==> config.mk <==
export PLATFORM = ihp-sg13g2
export DESIGN_NAME = count_ones_chunked
export DESIGN_NICKNAME = d
export VERILOG_FILES = /design/src/rtl/count_ones_chunked.sv
export SDC_FILE = /design/constraint.sdc
export NUM_CORES = 1
export LEC_CHECK = 0
export BUFFER_PORTS_ARGS = -buffer_cell sg13g2_buf_4
export CAP_MARGIN = 20
export CORE_MARGIN = 35
export CORE_UTILIZATION = 52
export DETAILED_ROUTE_END_ITERATION = 8
export PLACE_DENSITY = 0.82
export SYNTH_ARGS = -nofsm -noshare
export SYNTH_HDL_FRONTEND = slang
export SYNTH_SLANG_ARGS = --single-unit
==> constraint.sdc <==
create_clock -name clk -period 1.16 [get_ports clk]
set_clock_uncertainty 0.15 [all_clocks]
set_input_delay 0.232 -clock clk [delete_from_list [all_inputs] [get_ports clk]]
set_output_delay 0.232 -clock clk [all_outputs]
set_load 0.05 [all_outputs]
==> src/rtl/count_ones_chunked.sv <==
// Multi-cycle population counter consuming CHUNK_WIDTH bits per cycle.
// Counts ones or zeros, with an optional early finish on an all-zero remainder.
module count_ones_chunked #(
  parameter int INPUT_WIDTH  = 32,
  parameter int CHUNK_WIDTH  = 4,
  parameter int EARLY_EXIT   = 1,
  localparam int OUTPUT_WIDTH = $clog2(INPUT_WIDTH + 1)
) (
  input  logic                    clk,
  input  logic                    rst_n,
  input  logic                    go,
  input  logic                    count_zeros,
  input  logic [INPUT_WIDTH-1:0]  in,
  output logic [OUTPUT_WIDTH-1:0] out,
  output logic                    done,
  output logic                    busy
);

  localparam int NUM_CHUNKS = INPUT_WIDTH / CHUNK_WIDTH;
  localparam int IDX_W =
    (NUM_CHUNKS > 1) ? $clog2(NUM_CHUNKS) : 1;
  localparam int PC_W = $clog2(CHUNK_WIDTH + 1);
  localparam logic [IDX_W-1:0] LAST_IDX =
    IDX_W'(NUM_CHUNKS - 1);

  generate
    if (INPUT_WIDTH < 1 || CHUNK_WIDTH < 1 ||
        (INPUT_WIDTH % CHUNK_WIDTH) != 0) begin : g_bad_cfg
      $error("count_ones_chunked: bad INPUT/CHUNK width");
    end
  endgenerate

  typedef enum logic [1:0] {
    S_IDLE,
    S_COUNT,
    S_DONE
  } state_e;

  state_e                  state_q, state_d;
  logic [INPUT_WIDTH-1:0]  data_q, data_d;
  logic [OUTPUT_WIDTH-1:0] acc_q, acc_d;
  logic [IDX_W-1:0]        idx_q, idx_d;
  logic [OUTPUT_WIDTH-1:0] out_q, out_d;
  logic                    done_q, done_d;

  logic [INPUT_WIDTH-1:0]  data_shr;
  logic [CHUNK_WIDTH-1:0]  chunk;
  logic [PC_W-1:0]         chunk_pc;
  logic [OUTPUT_WIDTH-1:0] sum;
  logic                    last;

  // A single-chunk operand has nothing left after the shift.
  generate
    if (CHUNK_WIDTH >= INPUT_WIDTH) begin : g_one_chunk
      assign data_shr = '0;
    end else begin : g_multi_chunk
      assign data_shr = {{CHUNK_WIDTH{1'b0}},
                         data_q[INPUT_WIDTH-1:CHUNK_WIDTH]};
    end
  endgenerate

  assign chunk = data_q[CHUNK_WIDTH-1:0];

  always_comb begin
    chunk_pc = '0;
    for (int i = 0; i < CHUNK_WIDTH; i++) begin
      chunk_pc = chunk_pc + PC_W'(chunk[i]);
    end
  end

  assign sum  = acc_q + OUTPUT_WIDTH'(chunk_pc);
  assign last = (idx_q == LAST_IDX) ||
                ((EARLY_EXIT != 0) && (data_shr == '0));

  always_comb begin
    state_d = state_q;
    data_d  = data_q;
    acc_d   = acc_q;
    idx_d   = idx_q;
    out_d   = out_q;
    done_d  = done_q;
    unique case (state_q)
      S_IDLE, S_DONE: begin
        if (go) begin
          data_d  = count_zeros ? ~in : in;
          acc_d   = '0;
          idx_d   = '0;
          done_d  = 1'b0;
          state_d = S_COUNT;
        end
      end
      S_COUNT: begin
        acc_d  = sum;
        data_d = data_shr;
        idx_d  = idx_q + IDX_W'(1);
        if (last) begin
          out_d   = sum;
          done_d  = 1'b1;
          state_d = S_DONE;
        end
      end
      default: begin
        state_d = S_IDLE;
      end
    endcase
  end

  always_ff @(posedge clk or negedge rst_n) begin
    if (!rst_n) begin
      state_q <= S_IDLE;
      data_q  <= '0;
      acc_q   <= '0;
      idx_q   <= '0;
      out_q   <= '0;
      done_q  <= 1'b0;
    end else begin
      state_q <= state_d;
      data_q  <= data_d;
      acc_q   <= acc_d;
      idx_q   <= idx_d;
      out_q   <= out_d;
      done_q  <= done_d;
    end
  end

  assign out  = out_q;
  assign done = done_q;
  assign busy = (state_q == S_COUNT);

endmodule

-- Word level (Yosys, flattened, before mapping)
Index checks and enable logic that the tools add are counted.
W data, S select, Z words.
- add/subtract/negate cells: 5
- eq/ne operators: 5
- multiplexer cells: 13
- bitwise gates (word level): 1
- reductions and logical operators: 9
- operators with widths (kind ; number):
    $mux W32 ; 2
    $pmux W32 S2 ; 1
    $logic_not A32 Y1 ; 1
    $not A32 Y32 ; 1
    $pmux W6 S2 ; 1
    $add A6 B3 Y6 ; 1
    $mux W6 ; 1
    $pmux W3 S2 ; 1
    $reduce_and A2 Y1 ; 3
    $mux W2 ; 2
    $pmux W2 S2 ; 1
    $add A2 B1 Y3 ; 1
    $add A3 B1 Y3 ; 1
    $add A3 B1 Y3 const B ; 1
    $eq A3 B3 Y1 const B ; 1
    $mux W3 ; 1
    $reduce_and A3 Y1 ; 1
    $add A1 B1 Y2 ; 1
    $eq A2 B1 Y1 const B ; 1
    $eq A2 B2 Y1 const B ; 1
    $logic_not A2 Y1 ; 1
    $mux W1 ; 2
    $ne A2 B1 Y1 const B ; 1
    $ne A2 B2 Y1 const B ; 1
    other kinds (4) ; 4
- register bits after elaboration: 50
- output and inout bits: 8
- logic and storage cells: 39

-- Depth between registers and ports, before layout
Gate-level depths: netlist of run 1.
- depth after elaboration: 5
- mapped depth: 6

-- Worst setup path after synthesis of run 1
Ideal clock, no wire load.
- kind: reg2reg
- start point: register data_q[1]
- end point: register out_q[3], in the netlist out[3]
- setup time: 0.123 ns
- arrival time: 0.955 ns
- required time: 0.887 ns
- path slack: -0.068 ns
- stages on the path, launching flop included: 7
- clock period less this slack: 1.228 ns
- cell sequence: dfrbpq_1 -> buf_16 -> a221oi_1 -> a21o_2 -> or4_1 -> xnor2_1 -> mux2_1
- cells in the longest elaborated chain, start to end: 4
- RTL lines (element ; line ; text):
    from (decl) ; 40 ; logic [INPUT_WIDTH-1:0] data_q, data_d;
    from (signal assigned) ; 118 ; data_q <= data_d;
    $add A1 B1 Y2 ; 67 ; chunk_pc = chunk_pc + PC_W'(chunk[i]);
    $add A2 B1 Y3 ; 67 ;
    $add A3 B1 Y3 ; 67 ;
    $add A6 B3 Y6 ; 71 ; assign sum = acc_q + OUTPUT_WIDTH'(chunk_pc);
    to (signal assigned) ; 121 ; out_q <= out_d;
    to (decl) ; 43 ; logic [OUTPUT_WIDTH-1:0] out_q, out_d;
Every way passes these cells.
A chain may end at the register's enable or synchronous reset.

-- Worst setup path after layout of run 1
- start point: register data_q[16]
- end point: register out_q[1], in the netlist out[1]
- cells in the longest elaborated chain, start to end: 3
- RTL lines (element ; line ; text):
    $logic_not A32 Y1 ; 73 ; ((EARLY_EXIT != 0) && (data_shr == '0));
    $logic_or A1 B1 Y1 ; 72 ; assign last = (idx_q == LAST_IDX) ||
    $reduce_and A2 Y1 (no source line) ; - ;
Every way passes these cells.

==> metrics.csv, run 1 <==
metric;value;unit
# IOs;44;
first-pass GRT wire length;16290;um
TritonCTS buffer count;9;
clock slew at reported path FFs;0.05;ns
antenna-violating nets left;0;
grt total ovfl;0;
Worst setup SP type;flop;
synthesized flop and latch total;50;
number of global-route vias before repair;2557;
sequential area share after synthesis;48.66;%
Area Overhead vs Synth;33.48;%
Slew @ Worst Pin;0.2353;ns
ys flop type;dfrbpq_1;
Layout Nets;468;
PortBufs;43;
Int Pwr;5.422;mW
synthesized instance count;292;
starting density of the core;54.41;%
Metal4 global-route usage;0.06182;%
final worst slack;-0.1785;ns
Crit Path Class;reg2reg;
most frequent cells in the layout;buf_1, buf_4, inv_1, o21ai_1, dfrbpq_1;
Switching Power;2.559;mW
Hold Path Class;in2async;
# clock sinks;50;
share of cells above drive strength 1;26.09;%
GR Util Metal3;7.285;%
DRC marker count from the first detailed-route iteration;192;
clk root buf;buf_4;
max-fanout violation count;0;
Clock Path Buffers;2;
DPL Wire Length;8350;um
commonest non-fill, non-tap cell in the layout;buf_1;
Mapped Avg Cell Area;17.24;um2
violated checks;setup timing;
Overall Power;7.981;mW
pwr dens;1188;nW/um2
vias per inst;5.991;
row count;25;
Slew Limit Headroom;90.62;%
peak supply drop;23290;uV
CTS tree;done;
Synth cell types;32;
Skew-Pair Late Insertion Delay;0.24;ns
required time worst endpoint;1.13;ns
Pre-antenna DRT Iters;4;
unrepaired setup endpoints after global routing;yes;
die area;28360;um2
CP endpoint kind;flop;
antenna violations before repair;0;
H-tree Lvls;3;
Flop pwr share;47.2;%
Leak Pwr;211.5;nW
fmax;747.1;MHz
Logic pwr share;44.1;%
synth warn;1;
worst hold slack;0.03062;ns
synthesized cell area;5035;um2
Sw Ratio;32.06;%
vias;2618;
Final setup viols;14;
final WL;11150;um
die width;168.4;um
ANT cells;0;
crit path time final;1.339;ns
Total GRT Usage;4.995;%
worst-path maximum fanout;8;
Util after Layout;72.63;%
gr busiest metal;Metal2;
Clock power frac;8.7;%
Avg WL per Cell;25.52;um
Worst EP arrival;1.31;ns
grt Metal2 use;13.28;%
core area;9253;um2
Final Wtd Congestion;0.5083;
endpoints failing hold;0;
die height;168.4;um
Max Cap Viol;0;
# DRC;0;
largest net degree at the start of global routing;9;
Slew Limit Fails;0;
Hold Buf Count CTS;0;
Mapped Nets;328;
period utilization;115.4;%
status;finished, violations left;
tap cells;0;
-- power by group through the flow --
stage	Sequential, mW	Clock (mW)	Combinational [mW]
after floorplan	3.87	0	1.76
after global placement	3.70	0	2.93
final	3.77	0.692	3.52
after CTS	3.72	0.698	3.17
after global routing	3.81	0.779	3.82
after detailed placement	3.73	0	3.03
-- cells in the mapped netlist (5+ instances only) --
| library cell | n | area [um2] |
|---|---|---|
| nor2_1 | 8 | 58.06 |
| a22oi_1 | 35 | 379.7 |
| a21oi_1 | 6 | 54.43 |
| inv_1 | 38 | 206.8 |
| nand4_1 | 6 | 65.32 |
| xnor2_1 | 9 | 130.6 |
| mux2_1 | 6 | 108.9 |
| buf_1 | 14 | 101.6 |
| a21o_1 | 5 | 63.50 |
| o21ai_1 | 40 | 362.9 |
| xor2_1 | 32 | 464.5 |
| dfrbpq_1 | 50 | 2449 |
-- timing repair --
item	CTS	global route
setup buffers	8	5
endpoints found under the setup margin	14	39
pin swaps	14	17
resized for setup	12	26
hold endpoints to repair	0	0
-- path summary, 6_finish.rpt --
| path | slack (ns) | cells past startpoint | start | to |
|---|---|---|---|---|
| setup reg to reg | -0.18 | 6 | data_q[16] | out[1] |
| min in group clk | 0.07 | 3 | go | state_q[0] |
| hold / removal | 0.03 | 1 | rst_n | data_q[28] |
| hold reg to reg | 0.16 | 1 | idx_q[2] | idx_q[2] |
| max in group asynchronous | 0.51 | 3 | rst_n | data_q[14] |
| setup / recovery | -0.18 | 6 | data_q[16] | out[1] |
-- through the flow --
step / setup slack, ns / area (um2) / setup TNS, ns / cells
3_3_place_gp: -0.09158 / 6254 / -0.7955 / 411
2_1_floorplan: -0.03600 / 5051 / -0.1080 / 292
6_report: -0.1785 / 6721 / -1.666 / 437
3_5_place_dp: -0.1168 / 6254 / -1.162 / 411
5_1_grt: -0.2395 / 6721 / -2.576 / 437
4_1_cts: -0.1506 / 6535 / -1.346 / 435
-- flip-flops by register name, summed over array words and instances (netlist names) --
signal	count
idx_q	3
out	6
acc_q	6
state_q	2
data_q	32
done	1
-- logic make-up (layout without fill, tap and decap cells) --
family / after synthesis / in the layout / synth area share [%]
AO/OA/AOI/OAI: 89 / 89 / 17.96
XOR/XNOR: 41 / 41 / 11.82
buffers and inverters: 60 / 205 / 9.408
flip-flops: 50 / 50 / 48.66
multiplexers: 6 / 6 / 2.163
AND/OR/NAND/NOR: 46 / 46 / 9.985
-- area by class of cell --
cell class,instances,area (um2)
sequential,50,2468
clock inverter,6,32.66
inverter,39,214.1
fill,416,2533
multi-input combinational,182,2175
clock buffer,10,137.9
timing repair buffer,150,1693
-- worst max-delay path, stage by stage (launching register included) --
cell and delay (ns):
dfrbpq_1 0.20, nor4_2 0.17, nand3_1 0.12, o21ai_1 0.18, and2_1 0.14, buf_8 0.09
mux2_1 0.16
-- metal layers --
metal	routed length, um	vias to the layer above
Metal5	0	-
Metal2	6363	1187
Metal3	4437	88
Metal1	-	1343
Metal4	351	0
Note: power is estimated with default switching activity, not from simulation.
==> run 2, diff against run 1 <==
- SKIP_CTS_REPAIR_TIMING: default -> 1
- TNS_END_PERCENT: default -> 10
==> run 2 against run 1 <==
Effect of this change: the run still ends with setup timing unresolved; worst setup slack improved by 0.027 ns; power decreased by 6.1%; register-to-register slack improved by 0.03 ns; clock power decreased by 3.0%; fmax increased by 2.0%; global-route usage decreased by 0.26 points; routed wire length decreased by 11%; non-clock buffer count decreased by 20; flip-flop and latch count unchanged.
==> metrics.csv, run 2 (synthesized netlist as in run 1, its figures left out) <==
metric;value;unit;change
status;finished, violations left;;
violated checks;setup timing;;
Skew-Pair Late Insertion Delay;0.23;ns;about the same
first-pass GRT wire length;15410;um;-5.4%
tap cells;0;;unchanged
Worst setup SP type;flop;;
area of the multi-input gates;2150;um2;-1.2%
GR Util Metal3;7.187;%;-0.098 points
Max Cap Viol;0;;unchanged
required time worst endpoint;1.13;ns;about the same
Slew @ Worst Pin;0.2729;ns;+0.03764 ns
Avg WL per Cell;23.86;um;-6.5%
sequential cell area;2459;um2;-0.37%
final worst slack;-0.1518;ns;+0.02679 ns
pwr dens;1166;nW/um2;-1.8%
Slew Limit Headroom;89.12;%;-1.5 points
RR Startpoint;data_q[17];;
# DRC;0;;unchanged
# clock sinks;50;;unchanged
CP endpoint kind;flop;;
row count;25;;unchanged
# IOs;44;;unchanged
Total GRT Usage;4.732;%;-0.26 points
Crit Path Class;reg2reg;;
Layout Nets;448;;-4.3%
FF-to-FF path depth;6;;unchanged
Clock Path Buffers;2;;unchanged
final WL;9925;um;-11%
CTS tree;done;;
grt total ovfl;0;;unchanged
die area;28360;um2;unchanged
Final setup viols;13;;-1
max reg flops;32;;unchanged
Metal4 global-route usage;0;%;-0.062 points
die width;168.4;um;unchanged
DRC marker count from the first detailed-route iteration;134;;-30%
Crit Reg-Reg Endpoint;out[3];;
clk root buf;buf_4;;
number of global-route vias before repair;2377;;-7.0%
design area;6430;um2;-4.3%
antenna violations before repair;0;;unchanged
Pre-antenna DRT Iters;4;;unchanged
endpoints failing hold;0;;unchanged
Largest Register;data_q;;
starting density of the core;54.41;%;unchanged
commonest non-fill, non-tap cell in the layout;buf_1;;
core area;9253;um2;unchanged
Slew Limit Fails;0;;unchanged
final non-filler cell total;416;;-4.8%
Worst EP arrival;1.28;ns;-0.03 ns
worst-path maximum fanout;8;;unchanged
TritonCTS buffer count;9;;unchanged
ANT cells;0;;unchanged
DPL Wire Length;8248;um;-1.2%
H-tree Lvls;3;;unchanged
crit path time final;1.312;ns;-0.02679 ns
Leak Pwr;221.5;nW;+4.7%
vias per inst;5.743;;-4.1%
max-fanout violation count;0;;unchanged
clock slew at reported path FFs;0.05;ns;about the same
Hold Path Class;in2async;;
unrepaired setup endpoints after global routing;yes;;
Placed Cells;401;;-2.4%
# fillers;435;;+4.6%
share of cells above drive strength 1;22.12;%;-4.0 points
gr busiest metal;Metal2;;
Area Overhead vs Synth;27.71;%;
Final Wtd Congestion;0.5077;;-0.12%
peak supply drop;8365;uV;-64%
die height;168.4;um;unchanged
PortBufs;43;;unchanged
dpl cell area;6198;um2;-0.90%
vias;2389;;-8.7%
FF-to-FF setup slack;-0.15;ns;+0.03 ns
period utilization;113.1;%;-2.3 points
most frequent cells in the layout;buf_1, buf_4, dfrbpq_1, inv_1, o21ai_1;;
largest net degree at the start of global routing;9;;unchanged
antenna-violating nets left;0;;unchanged
grt Metal2 use;12.27;%;-1.0 points
fmax;762.3;MHz;+2.0%
run 2: cell count changes in the layout (fill, tap and decap cells not counted), moves of 2 or more:
cell and change:
dfrbpq_1 +5, buf_2 -6, a21oi_2 -4, dfrbpq_2 -5
a21oi_1 +4, buf_1 -9, buf_4 -3, buf_8 -2
run 2: cell type report:
type,instances,area share (%)
multi-input combinational,182,33.44
inverter,39,3.330
clock buffer,9,2.032
clock inverter,6,0.5079
timing repair buffer,130,22.46
sequential,50,38.23
run 2: how the worst max path moves through the flow:
stage / slack (ns) / startpoint / to / cells after the start
2_1_floorplan: -0.04 / data_q[3] / out[3] / 6
4_1_cts: -0.21 / state_q[0] / busy / 4
3_3_place_gp: -0.1 / data_q[29] / out[5] / 6
3_5_place_dp: -0.19 / data_q[17] / out[3] / 6
6_report: -0.15 / data_q[17] / out[3] / 6
5_1_grt: -0.20 / data_q[29] / out[3] / 6
run 2: layer usage:
| metal | vias to the layer above | routed length (um) | share of wire, % |
|---|---|---|---|
| Metal1 | 1297 | - | - |
| Metal5 | - | 0 | 0 |
| Metal3 | 33 | 4098 | 41 |
| Metal4 | 0 | 178 | 1.8 |
| Metal2 | 1059 | 5647 | 57 |
run 2: power breakdown:
part / internal [mW] / switching (mW)
registers: 3.38 / 0.333
logic: 1.47 / 1.64
clock network: 0.301 / 0.370
run 2: worst max-delay path, stage by stage (launching register included):
cell and delay, ns:
dfrbpq_1 0.20, nor4_2 0.17, nand3_1 0.12, o21ai_1 0.16, and2_1 0.14, buf_8 0.09, mux2_1 0.16
run 2: stage by stage:
stage | utilization [%] | hold slack (ns) | power (mW) | worst slack [ns] | setup TNS [ns]
floorplan | - | 0.1221 | 5.610 | -0.03684 | -0.2122
global placement | 66.98 | 0.1439 | 6.612 | -0.09988 | -0.7487
detailed placement | 66.98 | 0.1479 | 6.755 | -0.1878 | -1.569
CTS | 68.75 | 0.04512 | 7.426 | -0.2054 | -2.008
global route | 69.49 | 0.03062 | 7.910 | -0.2006 | -2.082
finish | 69.49 | 0.05076 | 7.495 | -0.1518 | -1.170
==> run 3, diff against run 2 <==
- PLACE_DENSITY: 0.82 -> default
- PLACE_DENSITY_LB_ADDON: default -> 0.08
- RECOVER_POWER: default -> 25
==> run 3 against run 2 <==
Effect of this change: non-clock buffer count up 11; worst setup slack better by 0.033 ns; critical endpoint unchanged; the run still ends with setup timing unresolved; power up 2.8%.
==> metrics.csv, run 3 (synthesized netlist as in run 1, its figures left out) <==
metric;value;unit;change
Logic pwr share;43.0;%;+1.5 points
Hold Path Class;in2reg;;
design area;6612;um2;+2.8%
final worst slack;-0.1189;ns;+0.03287 ns
Util after Layout;71.45;%;+2.0 points
fmax;781.9;MHz;+2.6%
clk root buf;buf_4;;
largest net degree at the start of global routing;9;;unchanged
worst hold slack;0.09631;ns;+0.04555 ns
die area;28360;um2;unchanged
commonest non-fill, non-tap cell in the layout;buf_1;;
# clock sinks;50;;unchanged
share of cells above drive strength 1;23.42;%;+1.3 points
peak supply drop;12440;uV;+49%
final non-filler cell total;427;;+2.6%
Slew @ Worst Pin;0.2523;ns;-0.02057 ns
antenna-violating nets left;0;;unchanged
clock slew at reported path FFs;0.05;ns;about the same
wl on Metal2;5738;um;+1.6%
period utilization;110.2;%;-2.8 points
vias per inst;5.689;;-0.94%
H-tree Lvls;3;;unchanged
worst-path maximum fanout;8;;unchanged
tap cells;0;;unchanged
crit path time final;1.279;ns;-0.03287 ns
DRC marker count from the first detailed-route iteration;112;;-16%
number of global-route vias before repair;2445;;+2.9%
FF-to-FF setup slack;-0.12;ns;+0.03 ns
DPL Wire Length;8085;um;-2.0%
Final setup viols;12;;-1
Largest Register;data_q;;
TritonCTS buffer count;9;;unchanged
status;finished, violations left;;
CP endpoint kind;flop;;
die height;168.4;um;unchanged
Max Cap Viol;0;;unchanged
Avg WL per Cell;23.45;um;-1.7%
Pre-antenna DRT Iters;4;;unchanged
core area;9253;um2;unchanged
DR WL Metal4;187;um;+5.1%
Max stage delay cell, worst path;dfrbpq_1;;
Metal3 wire len;4060;um;-0.93%
# DRC;0;;unchanged
# fillers;425;;-2.3%
Crit Path Class;reg2reg;;
Slew Limit Fails;0;;unchanged
Sw Ratio;31.01;%;-0.30 points
die width;168.4;um;unchanged
endpoints failing hold;0;;unchanged
Clock power frac;8.6;%;-0.4 points
# IOs;44;;unchanged
Final Wtd Congestion;0.4894;;-3.6%
Switching Power;2.390;mW;+1.8%
critical-path cell list;nor4_2, nand3_1, o21ai_1, and2_1, buf_8, mux2_1;;
CTS tree;done;;
Skew-Pair Late Insertion Delay;0.23;ns;about the same
Leak Pwr;215.7;nW;-2.6%
max-fanout violation count;0;;unchanged
most frequent cells in the layout;buf_1, buf_4, dfrbpq_1, inv_1, o21ai_1;;
PortBufs;43;;unchanged
grt total ovfl;0;;unchanged
Worst EP arrival;1.24;ns;-0.04 ns
unrepaired setup endpoints after global routing;yes;;
max reg flops;32;;unchanged
vias;2429;;+1.7%
max layer used;Metal5;;
starting density of the core;54.41;%;unchanged
antenna violations before repair;0;;unchanged
Overall Power;7.708;mW;+2.8%
dpl cell area;6289;um2;+1.5%
Clock Path Buffers;2;;unchanged
Slew Limit Headroom;89.94;%;+0.82 points
CP max stage delay;0.19;ns;about the same
row count;25;;unchanged
ANT cells;0;;unchanged
required time worst endpoint;1.12;ns;about the same
Layout Nets;459;;+2.5%
Total GRT Usage;4.632;%;-0.099 points
Worst setup SP type;flop;;
final WL;10020;um;+0.91%
Flop pwr share;48.4;%;-1.2 points
Area Overhead vs Synth;31.32;%;
violated checks;setup timing;;
first-pass GRT wire length;15350;um;-0.38%
pwr dens;1166;nW/um2;about the same
Placed Cells;404;;+0.75%
Int Pwr;5.318;mW;+3.3%
## run 3: changes by cell type in the layout (fill, tap and decap cells not counted), sizes merged
cell / previous run / this run
buf: 139 / 150
## run 3: routing by layer
| metal | vias up | track usage (%) |
|---|---|---|
| Metal5 | - | 0 |
| Metal4 | 3 | 0 |
| Metal3 | 42 | 7.114 |
| Metal2 | 1065 | 11.92 |
| Metal1 | 1319 | - |
## run 3: path summary, 6_finish.rpt
| kind | start | to | cells past startpoint |
|---|---|---|---|
| worst max-delay path | data_q[8] | out[3] | 6 |
| worst min-delay path | go | state_q[1] | 3 |
| worst max register to register | data_q[8] | out[3] | 6 |
| worst min register to register | idx_q[2] | idx_q[2] | 1 |
| max in group asynchronous | rst_n | data_q[14] | 3 |
| min in group asynchronous | rst_n | data_q[26] | 1 |
## run 3: power by group through the flow
| stage | clock network [mW] | registers, mW | logic [mW] |
|---|---|---|---|
| 4_1_cts | 0.681 | 3.69 | 3.08 |
| 5_1_grt | 0.740 | 3.78 | 3.62 |
| 6_report | 0.663 | 3.73 | 3.32 |
| 3_3_place_gp | 0 | 3.70 | 3.00 |
| 2_1_floorplan | 0 | 3.86 | 1.75 |
| 3_5_place_dp | 0 | 3.72 | 3.06 |
## run 3: area by class of cell
cell class | instances | area, um2 | area share, %
repair buffers | 141 | 1608 | 24.31
inverters | 39 | 217.7 | 3.293
multi-input cells | 182 | 2165 | 32.74
clock inverters | 6 | 32.66 | 0.4940
clock buffers | 9 | 130.6 | 1.976
flip-flops and latches | 50 | 2459 | 37.18
## run 3: stage by stage
step           setup TNS, ns  worst slack, ns
2_1_floorplan        -0.2122         -0.03684
4_1_cts               -1.666          -0.1763
3_3_place_gp         -0.9140          -0.1121
3_5_place_dp          -1.275          -0.1616
5_1_grt               -2.128          -0.1953
6_report              -1.064          -0.1189
## run 3: worst max-delay path: cells and delay by family, from the launching register on
family	cells	cell delay, ns
DFF	1	0.19
and+or+nand+nor	3	0.44
muxes	1	0.15
buffers and inverters	1	0.09
AOI/OAI and AO/OA	1	0.14
